This design was run with a modified .lib file in place of the original IHP SG13G2 PDK's. Gate delays, capacitances and power were changed (see the excerpt below), so these are not the results of the original IHP SG13G2. The PDK's .lef, .gds and wire RC files are unchanged.

<file path="config.mk">
export PLATFORM = ihp-sg13g2
export DESIGN_NAME = freq_div_calc
export DESIGN_NICKNAME = d
export VERILOG_FILES = /design/src/rtl/freq_div_pkg.sv /design/src/rtl/serial_divider.sv /design/src/rtl/freq_div_calc.sv
export SDC_FILE = /design/constraint.sdc
export NUM_CORES = 1
export LEC_CHECK = 0
export BUFFER_PORTS_ARGS = -buffer_cell sg13g2_buf_4
export CAP_MARGIN = 25
export CELL_PAD_IN_SITES_DETAIL_PLACEMENT = 1
export CELL_PAD_IN_SITES_GLOBAL_PLACEMENT = 2
export CORE_UTILIZATION = 25
export DETAILED_ROUTE_END_ITERATION = 8
export GPL_TIMING_DRIVEN = 0
export HOLD_SLACK_MARGIN = 0.08
export LIB_FILES = /design/modified/sg13g2_stdcell_typ_1p20V_25C.lib
export PLACE_DENSITY_LB_ADDON = 0.1
export SETUP_SLACK_MARGIN = 0.02
export SLEW_MARGIN = 20
export SYNTH_ARGS = -nofsm -noshare
export SYNTH_HDL_FRONTEND = slang
export SYNTH_SLANG_ARGS = --single-unit
</file>
<file path="constraint.sdc">
create_clock -name CLK -period 5.8 [get_ports CLK]
set_input_delay 0.58 -clock CLK [delete_from_list [all_inputs] [get_ports CLK]]
set_output_delay 0.58 -clock CLK [all_outputs]
set_load 0.005 [all_outputs]
</file>
<file path="src/rtl/freq_div_pkg.sv">
// Shared types and helpers for the frequency-to-divisor calculator.
// The dividend width doubles as the serial divider's iteration count.
package freq_div_pkg;

   typedef enum logic [1:0] {
      ST_IDLE,
      ST_DIV,
      ST_STORE
   } state_t;

   localparam longint DEFAULT_CLK_HZ = 64'd50_000_000;

   // Width that holds CLK_HZ + f for every f representable in freq_w bits.
   function automatic int num_width(input longint clk_hz, input int freq_w);
      return $clog2(clk_hz + (longint'(1) << freq_w));
   endfunction

endpackage

</file>
<file path="src/rtl/serial_divider.sv">
// Restoring divider, one quotient bit per clock, MSB first, NUM_W steps.
// done is high during the cycle that performs the final step; quotient is valid the cycle after.
module serial_divider #(
   parameter int NUM_W = 27,
   parameter int DVS_W = 27
) (
   input  logic             CLK,
   input  logic             RST,
   input  logic             start,
   input  logic [NUM_W-1:0] dividend,
   input  logic [DVS_W-1:0] divisor,
   output logic [NUM_W-1:0] quotient,
   output logic             done
);

   localparam int CNT_W = $clog2(NUM_W + 1);

   logic [DVS_W-1:0] rem;
   logic [DVS_W-1:0] dvs;
   logic [NUM_W-1:0] quo;
   logic [CNT_W-1:0] cnt;
   logic             active;

   logic [DVS_W:0]   trial;
   logic [DVS_W-1:0] diff;
   logic             fits;

   // The partial remainder stays below the divisor, so the low DVS_W bits of the difference are exact.
   always_comb begin
      trial = {rem, quo[NUM_W-1]};
      fits  = trial >= {1'b0, dvs};
      diff  = trial[DVS_W-1:0] - dvs;
   end

   // NOTE: sequential state uses non-blocking assignments so every register samples pre-edge values.
   always_ff @(posedge CLK or posedge RST) begin
      if (RST) begin
         rem    <= '0;
         dvs    <= '0;
         quo    <= '0;
         cnt    <= '0;
         active <= 1'b0;
      end else if (start) begin
         rem    <= '0;
         dvs    <= divisor;
         quo    <= dividend;
         cnt    <= CNT_W'(NUM_W);
         active <= 1'b1;
      end else if (active) begin
         rem <= fits ? diff : trial[DVS_W-1:0];
         quo <= {quo[NUM_W-2:0], fits};
         cnt <= cnt - CNT_W'(1);
         if (cnt == CNT_W'(1)) begin
            active <= 1'b0;
         end
      end
   end

   assign quotient = quo;
   assign done     = active && (cnt == CNT_W'(1));

endmodule

</file>
<file path="src/rtl/freq_div_calc.sv">
// Multi-channel frequency-to-divisor calculator: DIV = floor((CLK_HZ + f) / (2f)),
// recomputed on FREQ change, channels served round-robin through one shared serial divider.
module freq_div_calc
   import freq_div_pkg::*;
#(
   parameter int     CHANNELS = 4,
   parameter int     FREQ_W   = 26,
   parameter int     DIV_W    = 26,
   parameter longint CLK_HZ   = DEFAULT_CLK_HZ
) (
   input  logic                      CLK,
   input  logic                      RST,
   input  logic [CHANNELS*FREQ_W-1:0] FREQ,
   output logic [CHANNELS*DIV_W-1:0]  DIV,
   output logic [CHANNELS-1:0]        DONE,
   output logic [CHANNELS-1:0]        ERR,
   output logic                       BUSY
);

   localparam int NUM_W = num_width(CLK_HZ, FREQ_W);
   localparam int DVS_W = FREQ_W + 1;
   localparam int IDX_W = (CHANNELS > 1) ? $clog2(CHANNELS) : 1;
   localparam int CMP_W = (NUM_W > DIV_W) ? NUM_W : DIV_W;
   localparam logic [CMP_W-1:0] DIV_MAX = CMP_W'({DIV_W{1'b1}});

   logic [FREQ_W-1:0] freq_ch [CHANNELS];
   logic [FREQ_W-1:0] shadow  [CHANNELS];
   logic [DIV_W-1:0]  div_q   [CHANNELS];
   logic [CHANNELS-1:0] pend, changed, granted, err_q, done_q;

   state_t            state, state_nxt;
   logic [IDX_W-1:0]  last, cur, cand, gnt_idx;
   logic              gnt_valid, grant;
   logic [FREQ_W-1:0] gnt_freq, cur_freq;

   logic              div_start, div_done;
   logic [NUM_W-1:0]  dividend, quotient;
   logic [DVS_W-1:0]  divisor;
   logic [CMP_W-1:0]  q_ext;
   logic [DIV_W-1:0]  res_div;
   logic              res_err;

   for (genvar n = 0; n < CHANNELS; n++) begin : g_ch
      assign freq_ch[n]              = FREQ[n*FREQ_W +: FREQ_W];
      assign DIV[n*DIV_W +: DIV_W]   = div_q[n];
      assign changed[n]              = freq_ch[n] != shadow[n];
      assign granted[n]              = grant && (gnt_idx == IDX_W'(n));
   end

   // Round-robin search starting just after the last granted channel.
   // NOTE: every always_comb output gets a default first so no path leaves it unassigned (no latch).
   always_comb begin
      gnt_valid = 1'b0;
      gnt_idx   = '0;
      cand      = '0;
      for (int off = 1; off <= CHANNELS; off++) begin
         cand = IDX_W'((int'(last) + off) % CHANNELS);
         if (!gnt_valid && pend[cand]) begin
            gnt_valid = 1'b1;
            gnt_idx   = cand;
         end
      end
   end

   assign grant     = (state == ST_IDLE) && gnt_valid;
   assign gnt_freq  = freq_ch[gnt_idx];
   assign div_start = grant && (gnt_freq != '0);
   assign dividend  = NUM_W'(CLK_HZ) + NUM_W'(gnt_freq);
   assign divisor   = {gnt_freq, 1'b0};

   serial_divider #(
      .NUM_W (NUM_W),
      .DVS_W (DVS_W)
   ) u_div (
      .CLK      (CLK),
      .RST      (RST),
      .start    (div_start),
      .dividend (dividend),
      .divisor  (divisor),
      .quotient (quotient),
      .done     (div_done)
   );

   always_comb begin
      state_nxt = state;
      case (state)
         ST_IDLE:  if (gnt_valid) state_nxt = (gnt_freq == '0) ? ST_STORE : ST_DIV;
         ST_DIV:   if (div_done) state_nxt = ST_STORE;
         ST_STORE: state_nxt = ST_IDLE;
         default:  state_nxt = ST_IDLE;
      endcase
   end

   // Zero frequency and quotients beyond the output width are flagged as errors.
   always_comb begin
      q_ext   = CMP_W'(quotient);
      res_div = DIV_W'(q_ext);
      res_err = 1'b0;
      if (cur_freq == '0) begin
         res_div = '0;
         res_err = 1'b1;
      end else if (q_ext > DIV_MAX) begin
         res_div = '1;
         res_err = 1'b1;
      end
   end

   always_ff @(posedge CLK or posedge RST) begin
      if (RST) begin
         state    <= ST_IDLE;
         last     <= IDX_W'(CHANNELS - 1);
         cur      <= '0;
         cur_freq <= '0;
         pend     <= '1;
         done_q   <= '0;
         err_q    <= '0;
         // NOTE: the per-channel arrays are small and must reset, since shadow defines what counts as a change.
         for (int n = 0; n < CHANNELS; n++) begin
            shadow[n] <= '0;
            div_q[n]  <= '0;
         end
      end else begin
         state  <= state_nxt;
         done_q <= '0;
         pend   <= ~granted & (pend | changed);
         if (grant) begin
            cur             <= gnt_idx;
            last            <= gnt_idx;
            cur_freq        <= gnt_freq;
            shadow[gnt_idx] <= gnt_freq;
         end
         if (state == ST_STORE) begin
            div_q[cur]  <= res_div;
            err_q[cur]  <= res_err;
            done_q[cur] <= 1'b1;
         end
      end
   end

   assign DONE = done_q;
   assign ERR  = err_q;
   assign BUSY = state != ST_IDLE;

endmodule

</file>
<file path="ihp-sg13g2_excerpts/config.mk">
# From ihp-sg13g2/config.mk (excerpt)
# A value set with ?= is a default, which the design's own settings replace.
export DONT_USE_CELLS += \
sg13g2_lgcp_1 \
sg13g2_sighold \
sg13g2_slgcp_1 \
sg13g2_dfrbp_2
export CORE_MARGIN ?= 17.5
export PLACE_DENSITY ?= 0.65
export MIN_ROUTING_LAYER    ?= Metal2
export MAX_ROUTING_LAYER    ?= Metal5
</file>
<file path="ihp-sg13g2_excerpts/tech.lef">
# From ihp-sg13g2/lef/sg13g2_tech.lef (excerpt)
LAYER Metal2
  TYPE ROUTING ;
  DIRECTION VERTICAL ;
  PITCH 0.48 ;
  WIDTH 0.20 ;
END Metal2
LAYER Metal3
  TYPE ROUTING ;
  DIRECTION HORIZONTAL ;
  PITCH 0.42 ;
  WIDTH 0.20 ;
END Metal3
LAYER Metal4
  TYPE ROUTING ;
  DIRECTION VERTICAL ;
  PITCH 0.48 ;
  WIDTH 0.20 ;
END Metal4
LAYER Metal5
  TYPE ROUTING ;
  DIRECTION HORIZONTAL ;
  PITCH 0.42 ;
  WIDTH 0.20 ;
END Metal5
# From ihp-sg13g2/lef/sg13g2_stdcell.lef (excerpt)
SITE CoreSite
  CLASS CORE ;
  SIZE 0.48 BY 3.78 ;
END CoreSite
</file>
<file path="ihp-sg13g2_excerpts/setRC.tcl">
# From ihp-sg13g2/setRC.tcl (excerpt)
# Resistance in kohm and capacitance in pF, per um of wire. Final timing uses extracted values instead.
set_layer_rc -layer Metal2 -resistance 2.53519E-03 -capacitance 1.69121E-04
set_layer_rc -layer Metal3 -resistance 1.54329E-03 -capacitance 1.82832E-04
set_layer_rc -layer Metal4 -resistance 6.31424E-04 -capacitance 1.66454E-04
set_layer_rc -layer Metal5 -resistance 6.84051E-04 -capacitance 8.57431E-05
set_wire_rc -signal -resistance 2.07259E-03 -capacitance 1.73072E-04
set_wire_rc -clock -resistance 2.48603E-03 -capacitance 1.44812E-04
</file>
<file path="ihp-sg13g2_excerpts/modified/cells.lib">
/* Modified .lib (not the original IHP SG13G2 values) */
/* An excerpt, not the whole library; the values are the modified ones that the flow read. Cells:
   for some kinds of gate, the type with the most instances after synthesis of run 1. It also covers
   part of the worst setup path after synthesis of run 1. Delay tables are given for some arcs of
   that path, cut to the rows and columns near its slews and loads. Where several tables fit an
   arc's edges, the slowest sets its delay; tables that set no delay on this path are left out. The
   other tables are samples, cut to their first index points. Other cells, attributes and tables are
   omitted. */
/* /design/modified/sg13g2_stdcell_typ_1p20V_25C.lib (modified) */
library (sg13g2_stdcell_typ_1p20V_25C) {
  delay_model : table_lookup;
  capacitive_load_unit (1,pf);
  leakage_power_unit : "1pW";
  time_unit : "1ns";
  voltage_unit : "1V";
  nom_voltage : 1.2;
  power_lut_template (POWER_7x7ds1) {
    variable_1 : input_transition_time;
    variable_2 : total_output_net_capacitance;
  }
  lu_table_template (TIMING_DELAY_7x7ds1) {
    variable_1 : input_net_transition;
    variable_2 : total_output_net_capacitance;
  }
  power_lut_template (passive_POWER_7x1ds1) {
    variable_1 : input_transition_time;
  }
  cell (sg13g2_a21o_2) {
    area : 14.5152;
    pin (X) {
      direction : "output";
      function : "((A1*A2)+B1)";
      timing () {
        related_pin : "B1";
        timing_sense : positive_unate;
        timing_type : combinational;
        when : "(A1 * !A2)";
        cell_rise (TIMING_DELAY_7x7ds1) {
          index_1 ("0.0966, 0.174");
          index_2 ("0.001, 0.0468, 0.078");
          values ( \
            "0.101336, 0.181011, 0.228423", \
            "0.12696, 0.209933, 0.257243" \
          );
        }
      }
    }
    pin (A1) {
      direction : "input";
      capacitance : 0.00350746;
    }
    pin (A2) {
      direction : "input";
      capacitance : 0.00349978;
    }
    pin (B1) {
      direction : "input";
      capacitance : 0.00332572;
    }
  }
  cell (sg13g2_a21oi_1) {
    area : 9.072;
    cell_leakage_power : 184.308;
    pin (Y) {
      direction : "output";
      function : "!((A1*A2)+B1)";
    }
    pin (A1) {
      direction : "input";
      capacitance : 0.00364684;
    }
    pin (A2) {
      direction : "input";
      capacitance : 0.00368988;
    }
    pin (B1) {
      direction : "input";
      capacitance : 0.00348273;
    }
  }
  cell (sg13g2_and2_1) {
    area : 9.072;
    cell_leakage_power : 152.747;
    pin (X) {
      direction : "output";
      function : "(A*B)";
      timing () {
        related_pin : "A";
        timing_sense : positive_unate;
        timing_type : combinational;
        cell_rise (TIMING_DELAY_7x7ds1) {
          index_1 ("0.0186, 0.0966, 0.174");
          index_2 ("0.001, 0.0234");
          values ( \
            "0.0643086, 0.13103", \
            "0.0955326, 0.163198", \
            "0.116023, 0.184489" \
          );
        }
      }
    }
    pin (A) {
      direction : "input";
      capacitance : 0.00261884;
    }
    pin (B) {
      direction : "input";
      capacitance : 0.0026122;
    }
  }
  cell (sg13g2_buf_1) {
    area : 7.2576;
    cell_leakage_power : 163.269;
    pin (X) {
      direction : "output";
      function : "A";
    }
    pin (A) {
      direction : "input";
      capacitance : 0.00264817;
    }
  }
  cell (sg13g2_buf_16) {
    area : 45.36;
    pin (X) {
      direction : "output";
      function : "A";
      timing () {
        related_pin : "A";
        timing_sense : positive_unate;
        timing_type : combinational;
        cell_rise (TIMING_DELAY_7x7ds1) {
          index_1 ("0.0186, 0.0966, 0.174");
          index_2 ("0.001, 0.3744");
          values ( \
            "0.0582084, 0.13514", \
            "0.0973544, 0.175527", \
            "0.122747, 0.203016" \
          );
        }
      }
    }
    pin (A) {
      direction : "input";
      capacitance : 0.0199484;
    }
  }
  cell (sg13g2_dfrbpq_1) {
    area : 48.9888;
    cell_leakage_power : 597.304;
    pin (Q) {
      direction : "output";
      function : "IQ";
      timing () {
        related_pin : "CLK";
        timing_sense : non_unate;
        timing_type : rising_edge;
        cell_rise (TIMING_DELAY_7x7ds1) {
          index_1 ("0.0186, 0.0966");
          index_2 ("0.001, 0.0234");
          values ( \
            "0.123486, 0.175029", \
            "0.153168, 0.205165" \
          );
        }
      }
    }
    pin (CLK) {
      direction : "input";
      capacitance : 0.00332362;
      internal_power () {
        rise_power (passive_POWER_7x1ds1) {
          index_1 ("0.0186, 0.0966");
          values ( \
            "0.0123724, 0.0119398" \
          );
        }
      }
    }
    pin (D) {
      direction : "input";
      capacitance : 0.00170354;
    }
    pin (RESET_B) {
      direction : "input";
      capacitance : 0.00610399;
    }
    ff (IQ,IQN) {
      clear : "RESET_B'";
      clocked_on : "CLK";
      next_state : "D";
    }
  }
  cell (sg13g2_inv_1) {
    area : 5.4432;
    cell_leakage_power : 71.8236;
    pin (Y) {
      direction : "output";
      function : "!(A)";
      timing () {
        related_pin : "A";
        timing_sense : negative_unate;
        timing_type : combinational;
        cell_rise (TIMING_DELAY_7x7ds1) {
          index_1 ("0.0186, 0.0966");
          index_2 ("0.001, 0.0234, 0.039");
          values ( \
            "0.0154235, 0.0636727, 0.0961028", \
            "0.0298751, 0.0955342, 0.129256" \
          );
        }
      }
    }
    pin (A) {
      direction : "input";
      capacitance : 0.00309685;
    }
  }
  cell (sg13g2_mux2_1) {
    area : 18.144;
    cell_leakage_power : 209.388;
    pin (X) {
      direction : "output";
      function : "(!S*A0)+(S*A1)";
      internal_power () {
        related_pin : "S";
        rise_power (POWER_7x7ds1) {
          index_1 ("0.0186, 0.0966, 0.174");
          index_2 ("0.001, 0.0234, 0.039");
          values ( \
            "0.00934907, 0.00974109, 0.00976942", \
            "0.00925499, 0.00962713, 0.00968728", \
            "0.00922286, 0.00952207, 0.00958552" \
          );
        }
      }
    }
    pin (A0) {
      direction : "input";
      capacitance : 0.00408741;
    }
    pin (A1) {
      direction : "input";
      capacitance : 0.00424038;
    }
    pin (S) {
      direction : "input";
      capacitance : 0.00742396;
    }
  }
  cell (sg13g2_mux4_1) {
    area : 38.1024;
    pin (X) {
      direction : "output";
      function : "(A0*(!S0*!S1))+(A1*(S0*!S1))+(A2*(!S0*S1))+(A3*(S0*S1))";
      timing () {
        related_pin : "S0";
        timing_sense : negative_unate;
        timing_type : combinational;
        when : "(A2 * !A3 * S1)";
        cell_fall (TIMING_DELAY_7x7ds1) {
          index_1 ("0.0186, 0.0966");
          index_2 ("0.001, 0.0234");
          values ( \
            "0.18899, 0.267506", \
            "0.227395, 0.305774" \
          );
        }
      }
    }
    pin (A0) {
      direction : "input";
      capacitance : 0.00409013;
    }
    pin (A1) {
      direction : "input";
      capacitance : 0.00405682;
    }
    pin (A2) {
      direction : "input";
      capacitance : 0.00408814;
    }
    pin (A3) {
      direction : "input";
      capacitance : 0.00417893;
    }
    pin (S0) {
      direction : "input";
      capacitance : 0.0121257;
    }
    pin (S1) {
      direction : "input";
      capacitance : 0.00737653;
    }
  }
  cell (sg13g2_nand2_1) {
    area : 7.2576;
    cell_leakage_power : 113.744;
    pin (Y) {
      direction : "output";
      function : "!(A*B)";
    }
    pin (A) {
      direction : "input";
      capacitance : 0.00323224;
    }
    pin (B) {
      direction : "input";
      capacitance : 0.00333549;
    }
  }
  cell (sg13g2_nand3_1) {
    area : 9.072;
    pin (Y) {
      direction : "output";
      function : "!(A*B*C)";
      timing () {
        related_pin : "C";
        timing_sense : negative_unate;
        timing_type : combinational;
        cell_fall (TIMING_DELAY_7x7ds1) {
          index_1 ("0.0186, 0.0966");
          index_2 ("0.001, 0.0234");
          values ( \
            "0.052579, 0.177112", \
            "0.0762615, 0.205862" \
          );
        }
      }
    }
    pin (A) {
      direction : "input";
      capacitance : 0.00322534;
    }
    pin (B) {
      direction : "input";
      capacitance : 0.00337063;
    }
    pin (C) {
      direction : "input";
      capacitance : 0.00333667;
    }
  }
  cell (sg13g2_nor2_1) {
    area : 7.2576;
    cell_leakage_power : 132.678;
    pin (Y) {
      direction : "output";
      function : "!(A+B)";
    }
    pin (A) {
      direction : "input";
      capacitance : 0.00374004;
    }
    pin (B) {
      direction : "input";
      capacitance : 0.00359044;
    }
  }
  cell (sg13g2_nor4_1) {
    area : 10.8864;
    pin (Y) {
      direction : "output";
      function : "!(A+B+C+D)";
      timing () {
        related_pin : "A";
        timing_sense : negative_unate;
        timing_type : combinational;
        cell_rise (TIMING_DELAY_7x7ds1) {
          index_1 ("0.0186, 0.0966");
          index_2 ("0.001, 0.0234, 0.039");
          values ( \
            "0.0822677, 0.271647, 0.401839", \
            "0.100224, 0.290158, 0.420679" \
          );
        }
      }
    }
    pin (A) {
      direction : "input";
      capacitance : 0.0036737;
    }
    pin (B) {
      direction : "input";
      capacitance : 0.00369369;
    }
    pin (C) {
      direction : "input";
      capacitance : 0.00365597;
    }
    pin (D) {
      direction : "input";
      capacitance : 0.00348409;
    }
  }
  cell (sg13g2_o21ai_1) {
    area : 9.072;
    cell_leakage_power : 141.837;
    pin (Y) {
      direction : "output";
      function : "!((A1+A2)*B1)";
      timing () {
        related_pin : "A2";
        timing_sense : negative_unate;
        timing_type : combinational;
        cell_rise (TIMING_DELAY_7x7ds1) {
          index_1 ("0.0186, 0.0966");
          index_2 ("0.001, 0.0234");
          values ( \
            "0.0415235, 0.153618", \
            "0.0624072, 0.178914" \
          );
        }
      }
      internal_power () {
        related_pin : "B1";
        rise_power (POWER_7x7ds1) {
          index_1 ("0.0186, 0.0966, 0.174");
          index_2 ("0.001, 0.0234");
          values ( \
            "0.00189875, 0.00247455", \
            "0.0017268, 0.00220992", \
            "0.00189305, 0.00204774" \
          );
        }
      }
    }
    pin (A1) {
      direction : "input";
      capacitance : 0.00482132;
    }
    pin (A2) {
      direction : "input";
      capacitance : 0.00477706;
    }
    pin (B1) {
      direction : "input";
      capacitance : 0.00458977;
    }
  }
  cell (sg13g2_or3_1) {
    area : 12.7008;
    cell_leakage_power : 120.704;
    pin (X) {
      direction : "output";
      function : "(A+B+C)";
      timing () {
        related_pin : "A";
        timing_sense : positive_unate;
        timing_type : combinational;
        cell_rise (TIMING_DELAY_7x7ds1) {
          index_1 ("0.0186, 0.0966, 0.174");
          index_2 ("0.001, 0.0234");
          values ( \
            "0.0684298, 0.140129", \
            "0.111769, 0.183886", \
            "0.141233, 0.214508" \
          );
        }
      }
    }
    pin (A) {
      direction : "input";
      capacitance : 0.0033725;
    }
    pin (B) {
      direction : "input";
      capacitance : 0.00328592;
    }
    pin (C) {
      direction : "input";
      capacitance : 0.003124;
    }
  }
  cell (sg13g2_xnor2_1) {
    area : 14.5152;
    cell_leakage_power : 257.092;
    pin (Y) {
      direction : "output";
      function : "!(A^B)";
      timing () {
        related_pin : "A";
        timing_sense : non_unate;
        timing_type : combinational;
        cell_rise (TIMING_DELAY_7x7ds1) {
          index_1 ("0.0186, 0.0966");
          index_2 ("0.001, 0.0234, 0.039");
          values ( \
            "0.0397092, 0.136083, 0.201733", \
            "0.0598146, 0.159566, 0.225482" \
          );
        }
      }
    }
    pin (A) {
      direction : "input";
      capacitance : 0.00854512;
    }
    pin (B) {
      direction : "input";
      capacitance : 0.00773423;
    }
  }
}
</file>
# results with the modified .lib
Cells and area after synthesis of run 1, for the excerpt's cell types --
Instances and area:
- dfrbpq_1 | number 338, area of all instances 16558.2 µm²
- o21ai_1 | number 219, area of all instances 1986.8 µm²
- nand2_1 | number 175, area of all instances 1270.1 µm²
- mux2_1 | number 116, area of all instances 2104.7 µm²
- xnor2_1 | number 87, area of all instances 1262.8 µm²
- buf_1 | number 86, area of all instances 624.2 µm²
- a21oi_1 | number 67, area of all instances 607.8 µm²
- nor2_1 | number 41, area of all instances 297.6 µm²
- inv_1 | number 36, area of all instances 196.0 µm²
- and2_1 | number 35, area of all instances 317.5 µm²
- nand3_1 | number 30, area of all instances 272.2 µm²
- mux4_1 | number 26, area of all instances 990.7 µm²
- nor4_1 | number 26, area of all instances 283.0 µm²
- or3_1 | number 6, area of all instances 76.2 µm²
- buf_16 | number 4, area of all instances 181.4 µm²
- a21o_2 | number 1, area of all instances 14.5 µm²
- types not in the excerpt (21) | number 395, area of all instances 5041.9 µm²
- total | number 1688, area of all instances 32085.5 µm²

Cell delays on the worst setup path before layout of run 1 --
No wires, ideal clock.
Launch: path kind register to register, launch clock arrival 0.0000 ns
Arc by arc:
- dfrbpq_1 | timing arc CLK to Q, edge in and out rise to rise, slew at the input 0.0000 ns, fanout 1, load 0.0102 pF, cell delay 0.1375 ns, arrival at the output 0.1375 ns
- buf_8 | timing arc A to X, edge in and out rise to rise, slew at the input 0.0414 ns, fanout 6, load 0.0269 pF, cell delay 0.0802 ns, arrival at the output 0.2177 ns
- mux2_1 | timing arc S to X, edge in and out rise to fall, slew at the input 0.0290 ns, fanout 1, load 0.0045 pF, cell delay 0.1488 ns, arrival at the output 0.3665 ns
- o21ai_1 | timing arc A2 to Y, edge in and out fall to rise, slew at the input 0.0385 ns, fanout 2, load 0.0104 pF, cell delay 0.0943 ns, arrival at the output 0.4608 ns
- a21o_2 | timing arc B1 to X, edge in and out rise to rise, slew at the input 0.0986 ns, fanout 1, load 0.0203 pF, cell delay 0.1356 ns, arrival at the output 0.5964 ns
- buf_16 | timing arc A to X, edge in and out rise to rise, slew at the input 0.0642 ns, fanout 7, load 0.0930 pF, cell delay 0.1002 ns, arrival at the output 0.6966 ns
- buf_16 | timing arc A to X, edge in and out rise to rise, slew at the input 0.0401 ns, fanout 10, load 0.0990 pF, cell delay 0.0893 ns, arrival at the output 0.7859 ns
- mux4_1 | timing arc S0 to X, edge in and out rise to fall, slew at the input 0.0407 ns, fanout 4, load 0.0224 pF, cell delay 0.2749 ns, arrival at the output 1.0608 ns
- nor4_1 | timing arc A to Y, edge in and out fall to rise, slew at the input 0.0949 ns, fanout 1, load 0.0035 pF, cell delay 0.1208 ns, arrival at the output 1.1815 ns
- nand3_1 | timing arc C to Y, edge in and out rise to fall, slew at the input 0.0908 ns, fanout 1, load 0.0072 pF, cell delay 0.1101 ns, arrival at the output 1.2916 ns
- nor4_2 | timing arc A to Y, edge in and out fall to rise, slew at the input 0.0862 ns, fanout 3, load 0.0095 pF, cell delay 0.1310 ns, arrival at the output 1.4226 ns
- nand2b_1 | timing arc A_N to Y, edge in and out rise to rise, slew at the input 0.1050 ns, fanout 1, load 0.0102 pF, cell delay 0.1057 ns, arrival at the output 1.5283 ns
- buf_8 | timing arc A to X, edge in and out rise to rise, slew at the input 0.0538 ns, fanout 3, load 0.0340 pF, cell delay 0.0894 ns, arrival at the output 1.6177 ns
- buf_16 | timing arc A to X, edge in and out rise to rise, slew at the input 0.0331 ns, fanout 10, load 0.0916 pF, cell delay 0.0842 ns, arrival at the output 1.7019 ns
- buf_8 | timing arc A to X, edge in and out rise to rise, slew at the input 0.0386 ns, fanout 10, load 0.0459 pF, cell delay 0.0865 ns, arrival at the output 1.7884 ns
- mux2_1 | timing arc S to X, edge in and out rise to fall, slew at the input 0.0384 ns, fanout 1, load 0.0017 pF, cell delay 0.1447 ns, arrival at the output 1.9331 ns
At the end point: arrival time 1.9331 ns, required time 5.7038 ns, slack 3.7707 ns

# results with the modified .lib
==> results.py, run 1 <==
metrics = {
    "logic_synthesis": {
        "yosysSeqAreaShare_pct": 51.6,
        "syn_nets": 1794,
        "ys.warnings.count": 1,
        "syn_area_mm2": 0.0321,
        "synth-seq-cells": 338,
        "synth_cell_types": 37,
        "syn_area_per_cell_um2": 19.0,
        "ys.flop_type": "dfrbpq_1",
        "synthCells": 1688,
    },
    "floorplanning": {
        "initial_core_util_pct": 25.3,
        "io_pins": 219,
        "rows": 94,
        "dieArea_mm2": 0.155,
        "tapCellCount": 0,
        "die_h_um": 393,
        "core_area_mm2": 0.127,
        "die_w_um": 393,
    },
    "critical_path": {
        "criticalPathCategory": "reg -> reg",
        "r2r_start": "last[1]",
        "end_kind": "flip-flop",
        "start_kind": "flip-flop",
        "worst_ep_arrival_time_ps": 3960,
        "regToRegSetupSlack_ps": 2060,
        "r2r-end": "u_div.quotient[24]",
        "critPathMaxFanout": 8,
        "rr_worst_depth": 18,
        "crit_required_ps": 6030,
    },
    "timing": {
        "final.period_utilization_pct": 64.4,
        "finalSetupViolations": 0,
        "slew_violations": 0,
        "min_period_ps": 3740,
        "rsz0062_at_grt": "false",
        "fanout_violations": 0,
        "clock_skew_ps": 9.41,
        "worst_slack_ps": 2060,
        "setup_tns_ps": 0,
        "hold_violations": 0,
        "max_freq_ghz": 0.268,
        "tightest_slew_ps": 587,
        "relSlewSlack_pct": 76.6,
    },
    "min_path": {
        "min_from": "DIV[82]",
        "min_path_type": "reg -> reg",
        "hold_end": "DIV[82]",
        "min_delay_path_depth": 2,
    },
    "grt": {
        "grt_pass1_wl_um": 138000,
        "grt-ovfl-total": 0,
        "grt_max_degree": 9,
        "grt_pass1_vias": 15600,
        "antenna_found_initial": 0,
        "track_usage_pct": 8.22,
    },
    "clocking": {
        "cts-hold-fix-buffers": 0,
        "htreeDepth": 3,
        "clock-root-buffer": "buf_16",
        "cts_tree": "built",
        "cts.path.max_buffers": 3,
        "post-cts-setup-buffers": 0,
        "cts.sinks": 338,
        "clk_latency_ps": 320,
        "path_clk_slew_ps": 30,
        "post_cts_resized": 0,
        "cts_made_buffers": 52,
    },
    "routing": {
        "wl_metal2_um": 50400,
        "drcViolationCount": 0,
        "antenna_left": 0,
        "wl_metal3_um": 46900,
        "routed_wl_um": 98100,
        "drt_iter0_markers": 489,
        "vias_per_cell": 6.55,
        "dr_wl_metal4_um": 786,
        "first_pass_iters": 4,
        "vias": 13800,
        "drt-wirelength-per-cell_um": 46.5,
    },
    "cells_and_area": {
        "layout_commonest_cell": "dfrbpq_1",
        "drive_gt1_share_pct": 17.8,
        "final_cell_area_mm2": 0.0389,
        "final_cell_mix": "338 x dfrbpq_1, 245 x buf_4, 232 x buf_1, 219 x o21ai_1, 175 x nand2_1",
        "syn2layout_area_growth_pct": 21.4,
        "fin_nets": 2212,
        "diodes": 0,
    },
    "placed_design": {
        "place_ws_ps": 2000,
        "placed_area_mm2": 0.0363,
        "globalplace.congestion": 0.496,
        "hpwl_um": 80300,
        "port_buffers": 218,
    },
    "power_and_ir_drop": {
        "leakage_nw": 6460,
        "peakVddDrop_v": 0.00702,
        "powerDensity_mw_per_mm2": 239,
    },
    "status": {
        "status": "finished, final reports clean",
    },
    "flow_run": {
        "maxCapViolCount": 0,
    },
}
synth_stat cells, types with 27 or more instances:
cell	count	area, um^2
a21o_1	64	813
a21oi_1	67	608
and2_1	35	318
buf_1	86	624
buf_4	27	392
buf_8	28	660
dfrbpq_1	338	16600
inv_1	36	196
mux2_1	116	2100
nand2_1	175	1270
nand2b_1	43	390
nand3_1	30	272
nand4_1	32	348
nor2_1	41	298
o21ai_1	219	1990
xnor2_1	87	1260
xor2_1	69	1000
power breakdown:
part           switching, mW  internal [mW]  total [mW]
clock network          0.861           1.42        2.29
logic                   1.29           1.11        2.40
registers              0.250           4.36        4.62
total                   2.41           6.90        9.31
cell families after synthesis:
logic type / count (synthesis) / synth area share, %
compound gates: 375 / 11.7
xor+xnor: 156 / 7.06
buf+inv: 207 / 7.13
flops: 338 / 51.6
mux: 142 / 9.65
simple gates: 470 / 12.9
critical path, stage by stage, from the launching register on:
cell and delay, ps:
dfrbpq_1 150, buf_8 80, mux2_1 150, o21ai_1 120, a21o_2 150, buf_16 110
buf_16 90, buf_1 450, mux4_1 530, nor4_1 130, nand3_1 130, nor4_2 170
nand2b_1 120, buf_8 100, buf_16 80, buf_1 340, buf_8 190, buf_1 300
mux2_1 220
routing by layer:
layer	global-route usage (%)	vias to the layer above	share of wire [%]
Metal5	0	-	0
Metal4	0.0651	0	0.80
Metal2	19.1	6765	51
Metal3	14.2	86	48
Metal1	-	6961	-
flip-flops by register name, indices dropped and copies added (netlist names), 4 cells and up:
| register | flops |
|---|---|
| u_div.quotient | 27 |
| u_div.cnt | 5 |
| DONE | 4 |
| u_div.rem | 27 |
| DIV | 104 |
| pend | 4 |
| shadow | 104 |
| cur_freq | 26 |
| u_div.dvs | 26 |
| ERR | 4 |
worst max path at each step:
stage | start | slack [ps] | endpoint | cells after the start
2_1_floorplan | RST | 100 | DIV[0] | 1
3_3_place_gp | RST | -2490 | DIV[42] | 2
3_5_place_dp | last[1] | 2000 | u_div.quotient[24] | 18
4_1_cts | last[1] | 1960 | u_div.quotient[24] | 18
5_1_grt | last[1] | 1820 | u_div.quotient[24] | 18
6_report | last[1] | 2060 | u_div.quotient[24] | 18
layout make-up:
cell class              instances  area [um^2]
flip-flops and latches        338        16600
plain buffers                 170         2080
clock buffers                  58         2630
multi-input cells            1143        13200
inverters                      37          203
fillers                      8824        88100
repair buffers                364         4220
metrics by stage:
step	power [mW]	std cells	utilization, %	hold WS (ps)
floorplan	6.43	1688	-	218
CTS	9.37	2110	30.6	232
detailed placement	7.08	2052	28.6	226
finish	9.31	2110	30.6	228
global placement	7.10	1906	27.7	224
global route	9.70	2110	30.6	242
Power figures use the tool's default switching activity.
==> inputs of run 2 (changes only) <==
--- a/config.mk
+++ b/config.mk
@@ -5,6 +5,7 @@
 export SDC_FILE = /design/constraint.sdc
 export NUM_CORES = 1
 export LEC_CHECK = 0
+export ABC_AREA = 1
 export BUFFER_PORTS_ARGS = -buffer_cell sg13g2_buf_4
 export CAP_MARGIN = 25
 export CELL_PAD_IN_SITES_DETAIL_PLACEMENT = 1
==> constraint.sdc (replaced) <==
create_clock -name CLK -period 3 [get_ports CLK]
set_input_delay 0.3 -clock CLK [delete_from_list [all_inputs] [get_ports CLK]]
set_output_delay 0.3 -clock CLK [all_outputs]
set_load 0.005 [all_outputs]
# results with the modified .lib
==> run 2 against run 1 <==
Compared with the run above: wire length increased by 11%; synthesized cell count up 14%; via count up 9.5%; sequential cell count stayed put; fmax increased by 26%; global-route usage is 0.92 points higher; final area rose by 3.9%; non-clock buffer count fell by 16; utilization increased by 1.8 points; area after synthesis shrank 1.4%; critical path depth is 9 higher; critical endpoint is now u_div.dvs[10].
==> results.py, run 2 <==
metrics = {
    "status": {
        "status": "finished, final reports clean",
    },
    "routing": {
        "drcViolationCount": 0,
        "first_pass_iters": 4,
        "drt-wirelength-per-cell_um": 45.2,
        "drt_iter0_markers": 761,
        "dr_wl_metal4_um": 1810,
        "wl_metal3_um": 48700,
        "vias_per_cell": 6.29,
        "vias": 15100,
        "routed_wl_um": 109000,
        "wl_metal2_um": 58100,
        "antenna_left": 0,
    },
    "cells_and_area": {
        "multi_input_area_mm2": 0.0126,
        "final_cells": 2403,
        "diodes": 0,
        "nFillCells": 8725,
        "final_cell_mix": "336 x dfrbpq_1, 254 x inv_1, 234 x buf_4, 221 x nor2_1, 208 x buf_1",
        "layout_commonest_cell": "dfrbpq_1",
        "drive_gt1_share_pct": 20.0,
        "syn2layout_area_growth_pct": 28.0,
        "fin_nets": 2505,
        "seq_area_mm2": 0.0166,
    },
    "logic_synthesis": {
        "yosys.area.top_type_share_pct": 52.4,
        "yosys-top-cells-count": "338 x dfrbpq_1, 255 x inv_1, 225 x nor2_1",
        "synth-seq-cells": 338,
        "synthTopCellsByArea": "dfrbpq_1 52%, mux2_1 6.8%, nor2_1 5.2%",
        "synthCells": 1926,
        "yosysSeqAreaShare_pct": 52.4,
        "synthMostInstantiatedCell": "dfrbpq_1",
        "ys.warnings.count": 1,
        "synth_top_area_cell": "dfrbpq_1",
        "syn_nets": 2032,
        "ys.flop_type": "dfrbpq_1",
        "syn_area_per_cell_um2": 16.4,
        "syn_area_mm2": 0.0316,
        "synth_cell_types": 37,
    },
    "placed_design": {
        "globalplace.congestion": 0.531,
        "dp_cells": 2280,
        "hpwl_um": 86300,
        "port_buffers": 218,
    },
    "timing": {
        "fanout_violations": 0,
        "rsz0062_at_grt": "true",
        "clock_skew_ps": 7.85,
        "hold_violations": 0,
        "finalSetupViolations": 0,
        "final.period_utilization_pct": 99.2,
        "relSlewSlack_pct": 80.8,
        "max_freq_ghz": 0.336,
        "slew_violations": 0,
        "min_period_ps": 2980,
        "tightest_slew_ps": 480,
    },
    "floorplanning": {
        "tapCellCount": 0,
        "io_pins": 219,
        "die_h_um": 391,
        "die_w_um": 391,
        "rows": 93,
        "initial_core_util_pct": 25.3,
        "dieArea_mm2": 0.153,
        "core_area_mm2": 0.125,
    },
    "grt": {
        "grt-ovfl-total": 0,
        "grt_pass1_vias": 16400,
        "track_usage_pct": 9.14,
        "grt_max_degree": 9,
        "grt_pass1_wl_um": 151000,
        "antenna_found_initial": 0,
    },
    "critical_path": {
        "crit_start": "last[0]",
        "cp_common_cell": "buf_16",
        "worst_ep_arrival_time_ps": 3190,
        "regToRegSetupSlack_ps": 20,
        "critPathMaxFanout": 8,
        "r2r_start": "last[0]",
        "criticalPathCategory": "reg -> reg",
        "worst-path-buf-inv": 14,
        "cp_slowest_stage_delay_ps": 290,
        "crit_required_ps": 3220,
        "start_kind": "flip-flop",
        "worst_path_max_delay_cell": "a22oi_1",
        "cp_top_family": "buffers and inverters",
        "end_kind": "flip-flop",
    },
    "clocking": {
        "clk_latency_ps": 310,
        "cts.sinks": 338,
        "cts-hold-fix-buffers": 0,
        "cts.path.max_buffers": 3,
        "cts_tree": "built",
        "htreeDepth": 3,
        "path_clk_slew_ps": 30,
        "clock-root-buffer": "buf_16",
        "cts_made_buffers": 52,
    },
    "min_path": {
        "min_from": "u_div.rem[10]",
        "min_path_type": "reg -> reg",
    },
    "flow_run": {
        "maxCapViolCount": 0,
    },
}
## run 2: worst paths after layout
| check | to | cells past startpoint |
|---|---|---|
| setup / recovery | u_div.dvs[10] | 27 |
| max in group asynchronous | u_div.cnt[0] | 7 |
| setup reg to reg | u_div.dvs[10] | 27 |
| hold / removal | u_div.rem[10] | 2 |
| min in group asynchronous | u_div.rem[3] | 4 |
| hold reg to reg | u_div.rem[10] | 2 |
## run 2: what timing repair did
action / in CTS / in global routing
gates cloned: 0 / 0
setup endpoints to repair: 124 / 85
pin swaps: 14 / 32
setup buffers: 27 / 45
gates resized for setup: 77 / 117
## run 2: routing by layer
metal | global-route usage (%) | part of all wire, % | vias up
Metal4 | 0.102 | 1.7 | 0
Metal3 | 14.8 | 45 | 188
Metal1 | - | - | 7561
Metal2 | 22.3 | 53 | 7373
Metal5 | 0 | 0 | -
## run 2: metrics by stage
stage / area, um^2 / hold WS [ps] / util (%) / setup WS, ps / setup TNS [ps]
after detailed placement: 35800 / 228 / 28.7 / -1750 / -115760
after floorplan: 31600 / 217 / - / 40.0 / 0
after CTS: 39000 / 172 / 31.3 / 27.7 / 0
after global placement: 34800 / 226 / 27.9 / -1300 / -377180
final: 40500 / 236 / 32.4 / 24.6 / 0
after global routing: 40500 / 191 / 32.4 / -176 / -8120
## run 2: cells by family (layout without fill, tap and decap cells)
logic type / count (synthesis) / count (layout) / synth area share (%)
compound gates: 338 / 338 / 10.5
xor+xnor: 81 / 81 / 3.72
buf+inv: 366 / 843 / 8.35
flops: 338 / 338 / 52.4
mux: 118 / 118 / 6.77
simple gates: 685 / 685 / 18.3
## run 2: area by class of cell
| type | instances | area share (%) |
|---|---|---|
| Buffer | 94 | 3.28 |
| Clock buffer | 58 | 6.50 |
| Inverter | 267 | 3.79 |
| Multi-Input combinational cell | 1222 | 31.1 |
| Sequential cell | 338 | 40.9 |
| Timing Repair Buffer | 424 | 14.4 |
## run 2: worst reg2reg max path: stages (launching register included)
cell,delay (ps)
dfrbpq_2,180
buf_16,100
inv_8,20
o21ai_1,140
nor2b_2,140
nor3_1,40
nand2_1,40
nor2b_2,100
buf_1,110
nor2_1,50
buf_8,110
buf_8,100
buf_4,130
a22oi_1,290
nand3_1,140
buf_4,160
nor4_1,120
nand4_1,130
nor2_2,70
buf_2,90
nor2_2,40
buf_16,100
buf_16,90
buf_16,80
buf_16,90
buf_16,80
buf_1,100
o21ai_1,60
Power of run 2 is not shown: default switching activity piles up to over one toggle a cycle in this logic, so the estimate is an artifact.
==> inputs of run 3 (changes only) <==
--- a/config.mk
+++ b/config.mk
@@ -11,6 +11,7 @@
 export CELL_PAD_IN_SITES_DETAIL_PLACEMENT = 1
 export CELL_PAD_IN_SITES_GLOBAL_PLACEMENT = 2
 export CORE_UTILIZATION = 25
+export CTS_BUF_LIST = sg13g2_buf_8
 export DETAILED_ROUTE_END_ITERATION = 8
 export GPL_TIMING_DRIVEN = 0
 export HOLD_SLACK_MARGIN = 0.08
# results with the modified .lib
==> run 3 against run 2 <==
Compared with the run above: global-route usage about the same; first-iteration DRC count down 8.3%; fmax grew 0.61%; cell count hardly changed; non-clock buffer count rose by 1; sequential cell count stayed put; final area fell by 3.5%; critical endpoint is now u_div.quotient[9]; utilization shrank 1.1 points; wire length shrank 0.25%; setup slack gained 18 ps; worst hold slack got worse by 33 ps; die area did not move.
==> results.py, run 3 (synthesized netlist as in run 2, its figures left out) <==
metrics = {
    "clocking": {
        "cts.sinks": 338,
        "clock-root-buffer": "buf_8",
        "path_clk_slew_ps": 40,
        "htreeDepth": 3,
        "cts_made_buffers": 52,
        "clk_latency_ps": 360,
        "cts_tree": "built",
        "cts-hold-fix-buffers": 0,
        "cts.path.max_buffers": 3,
    },
    "cells_and_area": {
        "syn2layout_area_growth_pct": 23.5,
        "diodes": 0,
        "drive_gt1_share_pct": 20.4,
        "final_cell_mix": "337 x dfrbpq_1, 254 x inv_1, 237 x buf_4, 220 x nor2_1, 200 x buf_1",
        "fin_nets": 2506,
        "nFillCells": 8836,
        "layout_commonest_cell": "dfrbpq_1",
    },
    "critical_path": {
        "worst-path-buf-inv": 15,
        "rr_worst_depth": 31,
        "start_kind": "flip-flop",
        "r2r_start": "last[0]",
        "cp_top_family": "buffers and inverters",
        "crit_start": "last[0]",
        "worst_ep_arrival_time_ps": 3220,
        "cp_common_cell": "buf_16",
        "regToRegSetupSlack_ps": 40,
        "critical_path_depth": 31,
        "cp_slowest_stage_delay_ps": 240,
        "criticalPathCategory": "reg -> reg",
        "critPathMaxFanout": 8,
        "crit_required_ps": 3260,
        "end_kind": "flip-flop",
        "worst_path_max_delay_cell": "a22oi_1",
    },
    "min_path": {
        "min_from": "FREQ[14]",
        "min_delay_path_depth": 5,
        "min_path_type": "in -> reg",
    },
    "placed_design": {
        "port_buffers": 218,
        "hpwl_um": 86300,
        "place_ws_ps": -1750,
        "globalplace.congestion": 0.531,
    },
    "routing": {
        "dr_wl_metal4_um": 1670,
        "drcViolationCount": 0,
        "first_pass_iters": 5,
        "wl_metal2_um": 57600,
        "drt-wirelength-per-cell_um": 45.0,
        "vias_per_cell": 6.30,
        "antenna_left": 0,
        "routed_wl_um": 108000,
        "wl_metal3_um": 49100,
        "vias": 15100,
        "dr.max_layer_used": "Metal4",
        "drt_iter0_markers": 698,
    },
    "timing": {
        "min_period_ps": 2960,
        "clock_skew_ps": 15.1,
        "final.period_utilization_pct": 98.6,
        "fanout_violations": 0,
        "worst_slack_ps": 42.7,
        "finalSetupViolations": 0,
        "rsz0062_at_grt": "true",
        "hold_violations": 0,
        "max_freq_ghz": 0.338,
        "relSlewSlack_pct": 81.4,
        "slew_violations": 0,
        "setup_tns_ps": 0,
        "tightest_slew_ps": 466,
    },
    "grt": {
        "grt_max_degree": 9,
        "track_usage_pct": 9.12,
        "grt-ovfl-total": 0,
        "grt_pass1_wl_um": 150000,
        "antenna_found_initial": 0,
        "grt_pass1_vias": 16400,
    },
    "floorplanning": {
        "rows": 93,
        "core_area_mm2": 0.125,
        "tapCellCount": 0,
        "die_w_um": 391,
        "die_h_um": 391,
        "initial_core_util_pct": 25.3,
        "dieArea_mm2": 0.153,
        "io_pins": 219,
    },
    "flow_run": {
        "maxCapViolCount": 0,
    },
    "status": {
        "status": "finished, final reports clean",
    },
}
-- run 3: changes by cell type in the layout (fill, tap and decap cells not counted), moves of 2 or more --
cell / delta
buf_1: -8
buf_16: -61
inv_2: +2
nor3_2: -2
inv_4: +2
nor3_1: +2
inv_8: -2
buf_4: +3
buf_2: +12
buf_8: +54
-- run 3: area by class of cell --
class	count	area, um^2	area share [%]
Multi-Input combinational cell	1222	12600	32.3
Clock inverter	2	18.1	0.0465
Clock buffer	57	1340	3.44
Buffer	93	1260	3.22
Inverter	267	1520	3.88
Sequential cell	338	16600	42.4
Timing Repair Buffer	426	5760	14.8
-- run 3: repair_timing --
action                     CTS  global route
setup buffers               28            46
setup endpoints to repair  125            82
pin swaps                   16            28
resized for setup           81           115
-- run 3: final timing paths --
path                                     endpoint
worst max-delay path            u_div.quotient[9]
max in group asynchronous            u_div.cnt[1]
worst min register to register      u_div.rem[10]
min in group asynchronous            u_div.rem[3]
worst max register to register  u_div.quotient[9]
worst min-delay path                      pend[0]
-- run 3: worst min-delay path: stages --
cell and delay [ps]:
buf_4 80, nor2_1 50, nor3_1 30, nand4_1 40, nand2_1 40
-- run 3: per-stage QoR --
step                      util (%)  hold slack (ps)  area, um^2  cells
after floorplan                  -              217       31600   1926
after global placement        27.9              226       34800   2144
after detailed placement      28.7              228       35800   2280
after CTS                     30.3              138       37800   2362
after global routing          31.3              155       39100   2405
final                         31.3              203       39100   2405
-- run 3: routing by layer --
metal	vias to the layer above	global-route usage, %
Metal3	179	14.9
Metal1	7581	-
Metal2	7380	22.1
Metal4	0	0.0797
Metal5	-	0
Power of run 3 is left out for the same reason.
